### src/rtl/uart_tx.sv
// UART transmitter, 8N1, with a small transmit FIFO in front of the serialiser.
//
// Parameters:
//   CLKS_PER_BIT - clock cycles per serial bit
//   FIFO_DEPTH   - transmit FIFO entries (power of two, >= 2)
//
// Ports:
//   clk_i     - clock, rising edge
//   rst_i     - asynchronous active-high reset
//   data_i    - byte to transmit
//   valid_i   - data_i is valid; accepted when ready_o is also high
//   ready_o   - FIFO has room (decoded from registered count only)
//   uart_tx_o - serial line, idle high, driven straight from a flop
//   busy_o    - a frame is in progress or bytes are still queued
module uart_tx #(
  parameter int unsigned CLKS_PER_BIT = 868,
  parameter int unsigned FIFO_DEPTH   = 4
) (
  input  logic       clk_i,
  input  logic       rst_i,
  input  logic [7:0] data_i,
  input  logic       valid_i,
  output logic       ready_o,
  output logic       uart_tx_o,
  output logic       busy_o
);

  localparam int unsigned PtrW    = (FIFO_DEPTH > 1) ? $clog2(FIFO_DEPTH) : 1;
  localparam int unsigned CntW    = $clog2(FIFO_DEPTH + 1);
  localparam int unsigned BitCntW = (CLKS_PER_BIT > 1) ? $clog2(CLKS_PER_BIT) : 1;

  localparam logic [BitCntW-1:0] BitLast   = BitCntW'(CLKS_PER_BIT - 1);
  localparam logic [CntW-1:0]    CountFull = CntW'(FIFO_DEPTH);

  typedef enum logic [1:0] {StIdle, StStart, StData, StStop} state_e;

  state_e              state_q, state_d;
  logic [7:0]          fifo_mem_q [FIFO_DEPTH];
  logic [PtrW-1:0]     wr_ptr_q, rd_ptr_q;
  logic [CntW-1:0]     count_q, count_d;
  logic [BitCntW-1:0]  clk_cnt_q, clk_cnt_d;
  logic [2:0]          bit_idx_q, bit_idx_d;
  logic [7:0]          shift_q, shift_d;
  logic                tx_q, tx_d;
  logic                push, pop, fifo_empty, bit_end;

  assign fifo_empty = (count_q == '0);
  assign ready_o    = (count_q < CountFull);
  assign push       = valid_i & ready_o;
  assign busy_o     = (state_q != StIdle) | ~fifo_empty;
  assign uart_tx_o  = tx_q;
  assign bit_end    = (clk_cnt_q == BitLast);

  always_comb begin
    state_d   = state_q;
    clk_cnt_d = clk_cnt_q;
    bit_idx_d = bit_idx_q;
    shift_d   = shift_q;
    tx_d      = tx_q;
    pop       = 1'b0;
    unique case (state_q)
      StIdle: begin
        tx_d = 1'b1;
        if (!fifo_empty) begin
          pop       = 1'b1;
          shift_d   = fifo_mem_q[rd_ptr_q];
          clk_cnt_d = '0;
          bit_idx_d = '0;
          tx_d      = 1'b0;
          state_d   = StStart;
        end
      end
      StStart: begin
        if (bit_end) begin
          clk_cnt_d = '0;
          tx_d      = shift_q[0];
          state_d   = StData;
        end else begin
          clk_cnt_d = clk_cnt_q + 1'b1;
        end
      end
      StData: begin
        if (bit_end) begin
          clk_cnt_d = '0;
          if (bit_idx_q == 3'd7) begin
            tx_d    = 1'b1;
            state_d = StStop;
          end else begin
            // Shift right so the next bit to send is always at shift_q[0].
            bit_idx_d = bit_idx_q + 3'd1;
            shift_d   = {1'b0, shift_q[7:1]};
            tx_d      = shift_q[1];
          end
        end else begin
          clk_cnt_d = clk_cnt_q + 1'b1;
        end
      end
      StStop: begin
        if (bit_end) begin
          clk_cnt_d = '0;
          if (!fifo_empty) begin
            // Chain straight into the next start bit with no idle gap.
            pop       = 1'b1;
            shift_d   = fifo_mem_q[rd_ptr_q];
            bit_idx_d = '0;
            tx_d      = 1'b0;
            state_d   = StStart;
          end else begin
            tx_d    = 1'b1;
            state_d = StIdle;
          end
        end else begin
          clk_cnt_d = clk_cnt_q + 1'b1;
        end
      end
      default: state_d = StIdle;
    endcase
  end

  always_comb begin
    count_d = count_q;
    unique case ({push, pop})
      2'b10:   count_d = count_q + 1'b1;
      2'b01:   count_d = count_q - 1'b1;
      default: count_d = count_q;
    endcase
  end

  always_ff @(posedge clk_i or posedge rst_i) begin
    if (rst_i) begin
      state_q   <= StIdle;
      wr_ptr_q  <= '0;
      rd_ptr_q  <= '0;
      count_q   <= '0;
      clk_cnt_q <= '0;
      bit_idx_q <= '0;
      tx_q      <= 1'b1;
    end else begin
      state_q   <= state_d;
      count_q   <= count_d;
      clk_cnt_q <= clk_cnt_d;
      bit_idx_q <= bit_idx_d;
      tx_q      <= tx_d;
      // Pointer width equals log2(depth), so increment wraps naturally.
      if (push) wr_ptr_q <= wr_ptr_q + 1'b1;
      if (pop)  rd_ptr_q <= rd_ptr_q + 1'b1;
    end
  end

  // Data storage needs no reset.
  always_ff @(posedge clk_i) begin
    shift_q <= shift_d;
    if (push) fifo_mem_q[wr_ptr_q] <= data_i;
  end

endmodule

### config.mk
export PLATFORM = asap7
export DESIGN_NAME = uart_tx
export DESIGN_NICKNAME = d
export VERILOG_FILES = /design/src/rtl/uart_tx.sv
export SDC_FILE = /design/constraint.sdc
export NUM_CORES = 1
export LEC_CHECK = 0
export ABC_AREA = 1
export BUFFER_PORTS_ARGS = -buffer_cell BUFx2_ASAP7_75t_R
export CORE_ASPECT_RATIO = 1.25
export CORE_UTILIZATION = 50
export CORNER = TC
export CTS_BUF_LIST = BUFx16f_ASAP7_75t_R
export DETAILED_ROUTE_END_ITERATION = 7
export GPL_ROUTABILITY_DRIVEN = 1
export PLACE_DENSITY = 0.71
export SYNTH_ARGS = -nofsm -noshare
export SYNTH_HDL_FRONTEND = slang
export SYNTH_SLANG_ARGS = --single-unit
### constraint.sdc
# times in ps, capacitances in fF
create_clock -name clk_i -period 275 [get_ports clk_i]
set_input_delay 0 -clock clk_i [delete_from_list [all_inputs] [get_ports clk_i]]
set_output_delay 0 -clock clk_i [all_outputs]
set_load 5 [all_outputs]
==> summary.md, run 1 <==
| Metric | Value |
|---|---|
| Worst hold margin | `-0.4348 ps` |
| Tcrit/Tclk final | `0.9818` |
| Clock Tree Buf Depth | `2` |
| Final Hold Fails | `3` |
| M3 Use GR | `0.1660` |
| Worst R2R End | `bit_idx_q[2]` |
| Tightest Hold Check Type | `input port to async pin` |
| Die Ht | `12.94 um` |
| Clk sinks | `63` |
| Die ar. | `~140 um2` |
| Reg-to-reg slack, setup | `about 5 ps` |
| Worst IR drop on VDD | `just over 7 mV` |
| Leakage | `52.20 nW` |
| GRT Resource Usage Total | `0.07684` |
| Die X | `around 11 um` |
| CP Max Fanout | `8` |
| First-pass GRT wire length | `about 1.4 mm` |
| ANT cells | `0` |
| Num CTS Buffers | `9` |
| Power density cells | `a little under 20,000 nW/um2` |
| Max-slew violations | `0` |
| Worst EP required | `about 300 ps` |
| FF+latch area | `between 20 and 25 um2` |
| Post-Syn Instances | `about 350` |
| Clk Latency, worst-skew pair | `47 ps` |
| Setup Viol. Count Final | `0` |
| Worst reg2reg path depth | `7` |
| TritonCTS clock tree | `done` |
| Placed Area | `about 53 um2` |
| Post-synth top flop | `DFFHQNx1` |
| Routing usage on M4 | `0.01958` |
| Multi-input logic area | `between 20 and 25 um2` |
| RSZ-0062 raised after global routing | `yes` |
| Post-route cell area | `just under 60 um2` |
| Skew final | `between 3 and 4 ps` |
| Design Power | `1.137 mW` |
| M3 WL post-DR | `427 um` |
| Clk root buf | `BUFx16f` |
| Io pins | `14` |
| Filler cells | `535` |
| Avg Cell Area, Syn | `roughly 0.14 um2` |
| Flops & latches, synth | `63` |
| Synth-to-layout area growth | `21.58%` |
| Routed length per instance | `1.517 um` |
| Kind of critical path | `register to register` |
| Relative slew slack | `0.5966` |
| DR pass1 iterations | `4` |
| # Max-Cap Violations | `0` |
| Routed Antenna Nets | `0` |
| Clk slew on worst S/H paths | `10 ps` |
| Critical Path AT | `roughly 290 ps` |
| Peak Freq | `roughly 3700 MHz` |
| RR Startpoint | `state_q[1]` |
| Vias in the first global route | `~3,100` |
| Setup tns final | `0 ps` |
| Gr ovfl total | `0` |
| M4 wire length | `roughly 36 um` |
| Ys Warns | `1` |
| Crit path to | `bit_idx_q[2]` |
| Violations in the final reports | `negative hold slack` |
| Status | `finished, violations left` |
| DRC | `0` |
| Row count | `40` |
| Post-Syn Area | `47.91 um2` |
| Worst setup SP type | `register` |
| Port bufs | `13` |
| Starting Density | `0.5103` |
| FFs w/ async S/R, synth | `0.3651` |
| Vias | `~3,100` |
| Share of cells above drive strength 1 | `0.3151` |
| Post-route M2 wirelength | `about 300 um` |
| Worst setup EP type | `register` |
| Tmin final | `about 270 ps` |
| Core region area | `around 94 um2` |
| Vias per cell | `between 6 and 7` |
| Post-Route WL | `just under 800 um` |
| Worst-Margin Slew | `around 130 ps` |
| CP Launch Point | `state_q[1]` |
| Placer Congestion | `0.5883` |
| # H-tree levels | `3` |
| Post-synthesis sequential area ratio | `0.4254` |
| Largest net degree at the start of global routing | `17` |
| GR Layer Usage M2 | `0.1616` |
| Final core occ | `0.6203` |
| Hpwl dp | `between 500 and 600 um` |
| Busiest layer in global routing | `M3` |
| Drt initial violations | `23` |
| Unique cell type count in the Yosys netlist | `36` |
| Layout net count | `approximately 450` |
==> synth_stat cells (7+ instances only) <==
cell type	instances	area share
AO21x1	49	0.089
AOI21x1	9	0.022
BUFx2	8	0.012
DFFASRHQNx1	23	0.18
DFFHQNx1	40	0.24
INVx1	24	0.022
INVx2	7	0.0085
NAND2x1	65	0.12
NOR2x1	19	0.035
OA21x2	37	0.079
OAI21x1	15	0.037
OR3x1	12	0.022
==> registers in the layout, summed over array words and instances (netlist names) <==
signal      count
shift_q         8
clk_cnt_q      10
rd_ptr_q        2
state_q         2
count_q         3
bit_idx_q       3
uart_tx_o       1
wr_ptr_q        2
fifo_mem_q     32
==> stage by stage <==
step                instances  setup slack (ps)  hold slack, ps
floorplan                 376            -27.35           10.84
detailed placement        484             5.037           32.33
finish                    518             5.016         -0.4348
CTS                       517             2.969           1.655
global placement          484             7.876           31.92
global route              518            -5.144           1.971
==> cell usage in the layout (no fill, tap or decap), drive strengths merged, types with 3 or more instances in the layout <==
cell / count
NOR3: 3
NAND3: 4
NOR2: 22
XOR2: 6
NAND2: 68
AND2: 6
OAI21: 15
DFFASRHQN: 23
AO21: 49
INV: 39
BUF: 69
OR3: 12
DFFHQN: 40
TIEHI: 23
AND3: 5
AOI21: 9
OA21: 37
==> repair_timing <==
| item | CTS | global route |
|---|---|---|
| setup endpoints to repair | 0 | 4 |
| endpoints found under the hold margin | 45 | 0 |
| hold buffers | 18 | 0 |
| resized for setup | 0 | 4 |
| setup buffers | 0 | 1 |
==> routing by layer <==
layer,vias up,share of wire
M1,1300,-
M2,1729,0.38
M3,98,0.54
M4,18,0.046
M5,0,0.027
M6,0,0
M7,-,0
==> cell families (layout without fill, tap and decap cells) <==
logic type	Yosys count	in the layout	share of synthesized area
and+or+nand+nor	121	121	0.2432
xor gates and xnor gates	7	7	0.02435
other	1	23	0.0009130
buffers and inverters	46	108	0.05995
DFF	63	63	0.4254
AOI/OAI and AO/OA	116	116	0.2462
==> area by class of cell <==
type,instances,share of cell area
Clock inverter,6,0.005257
Clock buffer,9,0.04956
Sequential cell,63,0.3499
Inverter,33,0.02804
Timing Repair Buffer,60,0.08436
Multi-Input combinational cell,244,0.4255
Tie cell,23,0.01727
Tap cell,80,0.04005
==> how the worst min path moves through the flow <==
stage,start,end,cells past startpoint
floorplan,data_i[0],fifo_mem_q[1][0],1
global placement,data_i[3],fifo_mem_q[1][3],2
detailed placement,data_i[3],fifo_mem_q[2][3],2
CTS,rst_i,clk_cnt_q[7],3
global route,rst_i,clk_cnt_q[3],3
finish,rst_i,clk_cnt_q[7],3
==> power by group <==
group	total, mW	internal [mW]	switching (mW)	leakage, nW
sequential	0.434	0.381	0.0527	12.6
combinational	0.358	0.188	0.170	34.7
clock	0.345	0.228	0.118	4.83
==> worst max-delay path: stages, from the launching register on <==
cell and delay (ps):
DFFASRHQNx1 77, BUFx3 38, AND2x4 24, AO21x1 27, AOI211x1 25, BUFx3 30, NAND2x1 12, AOI21x1 13
(Power assumes the default switching activity.)
==> run 2: changes to the inputs <==
--- a/config.mk
+++ b/config.mk
@@ -8,12 +8,12 @@
 export ABC_AREA = 1
 export BUFFER_PORTS_ARGS = -buffer_cell BUFx2_ASAP7_75t_R
 export CORE_ASPECT_RATIO = 1.25
-export CORE_UTILIZATION = 50
+export CORE_UTILIZATION = 56
 export CORNER = TC
 export CTS_BUF_LIST = BUFx16f_ASAP7_75t_R
 export DETAILED_ROUTE_END_ITERATION = 7
 export GPL_ROUTABILITY_DRIVEN = 1
-export PLACE_DENSITY = 0.71
+export PLACE_DENSITY = 0.78
 export SYNTH_ARGS = -nofsm -noshare
 export SYNTH_HDL_FRONTEND = slang
 export SYNTH_SLANG_ARGS = --single-unit
==> run 2 against run 1 <==
Against the previous run: the run now ends clean; non-clock buffer count increased by 1; register-to-register slack about the same; critical path depth stayed put; sequential power about the same; first-iteration DRC count increased by 120%; highest routed layer unchanged.
==> summary.md, run 2 (synthesis results as in run 1) <==
| Metric | Value |
|---|---|
| Status | `finished, final reports clean` |
| Clock Tree Buf Depth | `2 (unchanged)` |
| Max FFs per register | `32 (unchanged)` |
| Net Switching | `0.3466 mW (+2.0%)` |
| Relative slew slack | `0.3478 (-0.2488)` |
| Leakage | `52.64 nW (+0.84%)` |
| Die X | `10.27 um (-4.5%)` |
| CP Max Fanout | `8 (unchanged)` |
| Max-slew violations | `0 (unchanged)` |
| Core region area | `84.21 um2 (-10%)` |
| Layout net count | `446 (+0.22%)` |
| Clk Latency, worst-skew pair | `46 ps (about the same)` |
| Setup Viol. Count Final | `0 (unchanged)` |
| Combinational Power Share | `0.315 (about the same)` |
| First-pass GRT wire length | `1.354 mm (-1.1%)` |
| Worst R2R End | `state_q[1]` |
| Peak Freq | `3701 MHz (about the same)` |
| Final Hold Fails | `0 (-3)` |
| Drt initial violations | `51 (+120%)` |
| GRT Resource Usage Total | `0.08284 (+0.006006)` |
| Die Ht | `12.34 um (-4.7%)` |
| Vias per cell | `6.179 (+1.8%)` |
| DR pass1 iterations | `3 (-1)` |
| Vias in the first global route | `3,073 (-1.9%)` |
| Placed Area | `53.29 um2 (-0.33%)` |
| Die ar. | `126.8 um2 (-8.9%)` |
| Worst setup SP type | `register` |
| Worst-Margin Slew | `208.7 ps (+79.61 ps)` |
| Worst setup EP type | `register` |
| Placed cells | `478 (-1.2%)` |
| RR Startpoint | `state_q[0]` |
| Largest registers | `fifo_mem_q (32), clk_cnt_q (10), shift_q (8)` |
| Io pins | `14 (unchanged)` |
| P_int | `0.8024 mW (+0.70%)` |
| Final core occ | `0.6920 (+0.07166)` |
| ANT cells | `0 (unchanged)` |
| Routed Antenna Nets | `0 (unchanged)` |
| CP Launch Point | `state_q[0]` |
| Worst reg2reg path depth | `7 (unchanged)` |
| Kind of critical path | `register to register` |
| M3 WL post-DR | `427 um (unchanged)` |
| Post-Route WL | `783 um (-0.38%)` |
| Design Power | `1.149 mW (+1.1%)` |
| Tcrit/Tclk final | `0.9825 (about the same)` |
| Worst EP required | `304 ps (+5 ps)` |
| Setup tns final | `0 ps (unchanged)` |
| Largest net degree at the start of global routing | `24 (+7)` |
| # Max-Cap Violations | `0 (unchanged)` |
| Commonest cells after routing, fill and taps aside | `NAND2x1 (64), AO21x1 (49), DFFHQNx1 (40)` |
| TritonCTS clock tree | `done` |
| Routed length per instance | `1.520 um (+0.20%)` |
| Post-route M2 wirelength | `294 um (-2.0%)` |
| Worst IR drop on VDD | `8.283 mV (+14%)` |
| DRC | `0 (unchanged)` |
| Row count | `38 (-5.0%)` |
| Clock share of power | `0.307 (+0.003)` |
| Critical Path AT | `299 ps (+5 ps)` |
| Reg-to-reg slack, setup | `5 ps (about the same)` |
| Hpwl dp | `565.3 um (-2.3%)` |
| RSZ-0062 raised after global routing | `yes` |
| Tightest Hold Check Type | `input port to async pin` |
| Power density cells | `19,720 nW/um2 (+1.0%)` |
| M4 wire length | `38 um (+5.6%)` |
| Placer Congestion | `0.5697 (-3.2%)` |
| Switching fraction of total power | `0.3016 (+0.002616)` |
| Skew final | `3.198 ps (+0.04959 ps)` |
| Commonest non-fill, non-tap cell in the layout | `NAND2x1` |
| Num CTS Buffers | `9 (unchanged)` |
| Clk sinks | `63 (unchanged)` |
| Port bufs | `13 (unchanged)` |
| Final cell count without fillers | `515 (-0.58%)` |
| Post-route cell area | `58.28 um2 (about the same)` |
| Clk slew on worst S/H paths | `10 ps (about the same)` |
| Clk root buf | `BUFx16f` |
| # H-tree levels | `3 (unchanged)` |
| Share of cells above drive strength 1 | `0.3166 (+0.001560)` |
| Vias | `3,182 (+1.2%)` |
| Tmin final | `270.2 ps (+0.2107 ps)` |
| Synth-to-layout area growth | `21.64% (about the same)` |
| Largest Register | `fifo_mem_q` |
| Gr ovfl total | `0 (unchanged)` |
| Starting Density | `0.5689 (+0.05866)` |
| Seq pwr share | `0.377 (-0.005)` |
-- run 2: power groups by stage --
stage               combinational (mW)  sequential, mW  clock [mW]
floorplan                        0.303           0.442           0
global placement                 0.345           0.438           0
detailed placement               0.348           0.438           0
CTS                              0.355           0.433       0.356
global route                     0.379           0.438       0.367
finish                           0.362           0.433       0.353
-- run 2: cell type report --
class / instances / area [um2]
Clock inverter: 6 / 0.3791
Multi-Input combinational cell: 244 / 24.67
Fill cell: 428 / 25.94
Tap cell: 76 / 2.216
Inverter: 33 / 1.618
Clock buffer: 9 / 2.887
Tie cell: 23 / 1.006
Sequential cell: 63 / 20.38
Timing Repair Buffer: 61 / 5.118
-- run 2: per-layer routing --
metal  GRT usage  up-vias  part of all wire
M7             0        -                 0
M6             0        0                 0
M5       0.02920        0             0.028
M4       0.02591       20             0.049
M3        0.1858      102              0.55
M2        0.1614     1759              0.38
M1             -     1301                 -
-- run 2: worst max-delay path, stage by stage (launching register included) --
cell and delay, ps:
DFFASRHQNx1 71, NAND2x1 34, INVx2 24, AND2x2 39
NOR2x1 30, INVx2 18, NAND2x1 13, OA21x2 22
-- run 2: how the worst max path moves through the flow --
stage	endpoint	slack [ps]	cells after the start
2_1_floorplan	count_q[0]	-27	8
3_3_place_gp	state_q[1]	10	7
3_5_place_dp	count_q[1]	5	9
4_1_cts	state_q[1]	4	7
5_1_grt	state_q[1]	-3	7
6_report	state_q[1]	5	7
-- run 2: metrics by stage --
step	worst slack (ps)	hold WS [ps]
after floorplan	-27.35	10.84
after global placement	10.42	32.11
after detailed placement	4.501	32.12
after CTS	4.464	5.736
after global routing	-2.708	7.869
final	4.805	5.928
-- run 2: what timing repair did --
action                                  4_1_cts  5_1_grt
gates resized for setup                       0        1
endpoints found under the setup margin        0        5
setup buffers                                 0        4
hold buffers                                 18        0
endpoints found under the hold margin        32        0
==> run 3: changes to the inputs <==
--- a/config.mk
+++ b/config.mk
@@ -6,7 +6,7 @@
 export NUM_CORES = 1
 export LEC_CHECK = 0
 export ABC_AREA = 1
-export BUFFER_PORTS_ARGS = -buffer_cell BUFx2_ASAP7_75t_R
+export BUFFER_PORTS_ARGS = -buffer_cell BUFx4_ASAP7_75t_R
 export CORE_ASPECT_RATIO = 1.25
 export CORE_UTILIZATION = 56
 export CORNER = TC
==> run 3 against run 2 <==
Against the previous run: first-iteration DRC count shrank 2.0%; global-route usage grew 0.076 points; final cell count grew 0.39%; critical endpoint is now shift_q[4]; highest routed layer unchanged; clock power grew 16%; wire length grew 3.7%; die area is the same.
==> summary.md, run 3 (synthesis results as in run 1) <==
| Metric | Value |
|---|---|
| Placed Area | `53.87 um2 (+1.1%)` |
| Gr ovfl total | `0 (unchanged)` |
| Core region area | `84.21 um2 (unchanged)` |
| Worst setup SP type | `register` |
| Num CTS Buffers | `9 (unchanged)` |
| Tmin final | `267.6 ps (-2.614 ps)` |
| Switching fraction of total power | `0.2934 (-0.008199)` |
| Vias per cell | `6.153 (-0.42%)` |
| Clk Latency, worst-skew pair | `47 ps (about the same)` |
| Share of cells above drive strength 1 | `0.3265 (+0.009902)` |
| Hpwl dp | `582.3 um (+3.0%)` |
| Die X | `10.27 um (unchanged)` |
| RSZ-0062 raised after global routing | `yes` |
| Row count | `38 (unchanged)` |
| Kind of critical path | `register to register` |
| Combinational Power Share | `0.299 (-0.016)` |
| CP Max Fanout | `19 (+11)` |
| DRC | `0 (unchanged)` |
| Clock share of power | `0.340 (+0.033)` |
| Routed Antenna Nets | `0 (unchanged)` |
| # H-tree levels | `3 (unchanged)` |
| Routed length per instance | `1.571 um (+3.3%)` |
| Skew final | `3.511 ps (+0.3135 ps)` |
| Port bufs | `13 (unchanged)` |
| Clk slew on worst S/H paths | `11 ps (about the same)` |
| Leakage | `55.77 nW (+6.0%)` |
| Synth-to-layout area growth | `24.16%` |
| Relative slew slack | `0.7733 (+0.4255)` |
| Power density cells | `20,210 nW/um2 (+2.5%)` |
| Die ar. | `126.8 um2 (unchanged)` |
| Commonest cells after routing, fill and taps aside | `NAND2x1 (63), AO21x1 (49), DFFHQNx1 (40)` |
| Design Power | `1.202 mW (+4.7%)` |
| Clock Tree Buf Depth | `2 (unchanged)` |
| Layout net count | `447 (+0.22%)` |
| Starting Density | `0.5689 (unchanged)` |
| Setup Viol. Count Final | `0 (unchanged)` |
| Net Switching | `0.3528 mW (+1.8%)` |
| Peak Freq | `3737 MHz (+0.98%)` |
| Status | `finished, final reports clean` |
| First-pass GRT wire length | `1.379 mm (+1.8%)` |
| Largest Register | `fifo_mem_q` |
| GRT Resource Usage Total | `0.08361 (+0.0007649)` |
| Vias | `3,181 (-0.031%)` |
| Seq pwr share | `0.361 (-0.016)` |
| Setup tns final | `0 ps (unchanged)` |
| Post-route cell area | `59.49 um2 (+2.1%)` |
| Routing usage on M4 | `0.02466 (-0.001248)` |
| Worst EP required | `306 ps (+2 ps)` |
| M3 Use GR | `0.1907 (+0.004909)` |
| Die Ht | `12.34 um (unchanged)` |
| Worst IR drop on VDD | `7.447 mV (-10%)` |
| Tcrit/Tclk final | `0.9730 (-0.009507)` |
| # Max-Cap Violations | `0 (unchanged)` |
| Max-slew violations | `0 (unchanged)` |
| Max FFs per register | `32 (unchanged)` |
| DR pass1 iterations | `3 (unchanged)` |
| Final core occ | `0.7064 (+0.01437)` |
| TritonCTS clock tree | `done` |
| Drt initial violations | `50 (-2.0%)` |
| GR Layer Usage M2 | `0.1633 (+0.001873)` |
| Tightest Hold Check Type | `input port to register` |
| Largest net degree at the start of global routing | `24 (unchanged)` |
| Critical Path AT | `298 ps (about the same)` |
| Vias in the first global route | `3,120 (+1.5%)` |
| Worst setup EP type | `register` |
| Clk sinks | `63 (unchanged)` |
| Final Hold Fails | `0 (unchanged)` |
| Worst hold margin | `4.551 ps (-1.377 ps)` |
| Clk root buf | `BUFx16f` |
| Commonest non-fill, non-tap cell in the layout | `NAND2x1` |
| Worst-Margin Slew | `72.53 ps (-136.2 ps)` |
| ANT cells | `0 (unchanged)` |
| Post-Route WL | `812 um (+3.7%)` |
| Io pins | `14 (unchanged)` |
| Largest registers | `fifo_mem_q (32), clk_cnt_q (10), shift_q (8)` |
| Busiest layer in global routing | `M3` |
| P_int | `0.8496 mW (+5.9%)` |
| Placer Congestion | `0.5506 (-3.4%)` |
==> run 3: worst paths after layout <==
path / slack [ps] / startpoint / end / cells past startpoint
setup / recovery: 7 / state_q[0] / shift_q[4] / 9
hold / removal: 5 / data_i[3] / fifo_mem_q[3][3] / 3
setup reg to reg: 7 / state_q[0] / shift_q[4] / 9
hold reg to reg: 52 / shift_q[3] / shift_q[3] / 1
max in group asynchronous: 221 / rst_i / uart_tx_o / 4
min in group asynchronous: 10 / rst_i / count_q[2] / 4
==> run 3: per-layer routing <==
metal	up-vias	wire, um
M4	16	40
M1	1304	-
M7	-	0
M3	106	458
M6	0	0
M2	1755	297
M5	0	16
==> run 3: worst max-delay path: stages (launching register included) <==
cell and delay (ps):
DFFASRHQNx1 68, BUFx3 28, NAND2x2 16, INVx2 11, BUFx3 24, NOR2x2 16, AOI211x1 16, BUFx6f 33
BUFx3 25, OAI21x1 11
==> run 3: metrics by stage <==
step | worst slack [ps] | std cells
after floorplan | -27.35 | 376
after global placement | 6.489 | 481
after detailed placement | 5.661 | 481
after CTS | 5.851 | 506
after global routing | -1.036 | 517
final | 7.420 | 517
==> run 3: timing repair <==
| item | in CTS | in global routing |
|---|---|---|
| resized for setup | 0 | 3 |
| setup endpoints to repair | 0 | 13 |
| hold endpoints to repair | 54 | 0 |
| hold buffers | 9 | 0 |
| setup buffers | 0 | 11 |
==> run 3: power by group through the flow <==
stage	Combinational (mW)	Clock [mW]	Sequential, mW
floorplan	0.303	0	0.442
global placement	0.348	0	0.438
detailed placement	0.351	0	0.439
CTS	0.355	0.412	0.434
global route	0.378	0.424	0.438
finish	0.360	0.409	0.434
==> run 3: cell type report <==
cell class,count,area (um2)
inverter,33,1.633
tap,76,2.216
clock inverter,5,0.3353
timing repair buffer,62,5.657
fill,441,24.73
sequential,63,20.38
tie,23,1.006
multi-input combinational,244,24.73
clock buffer,11,3.528
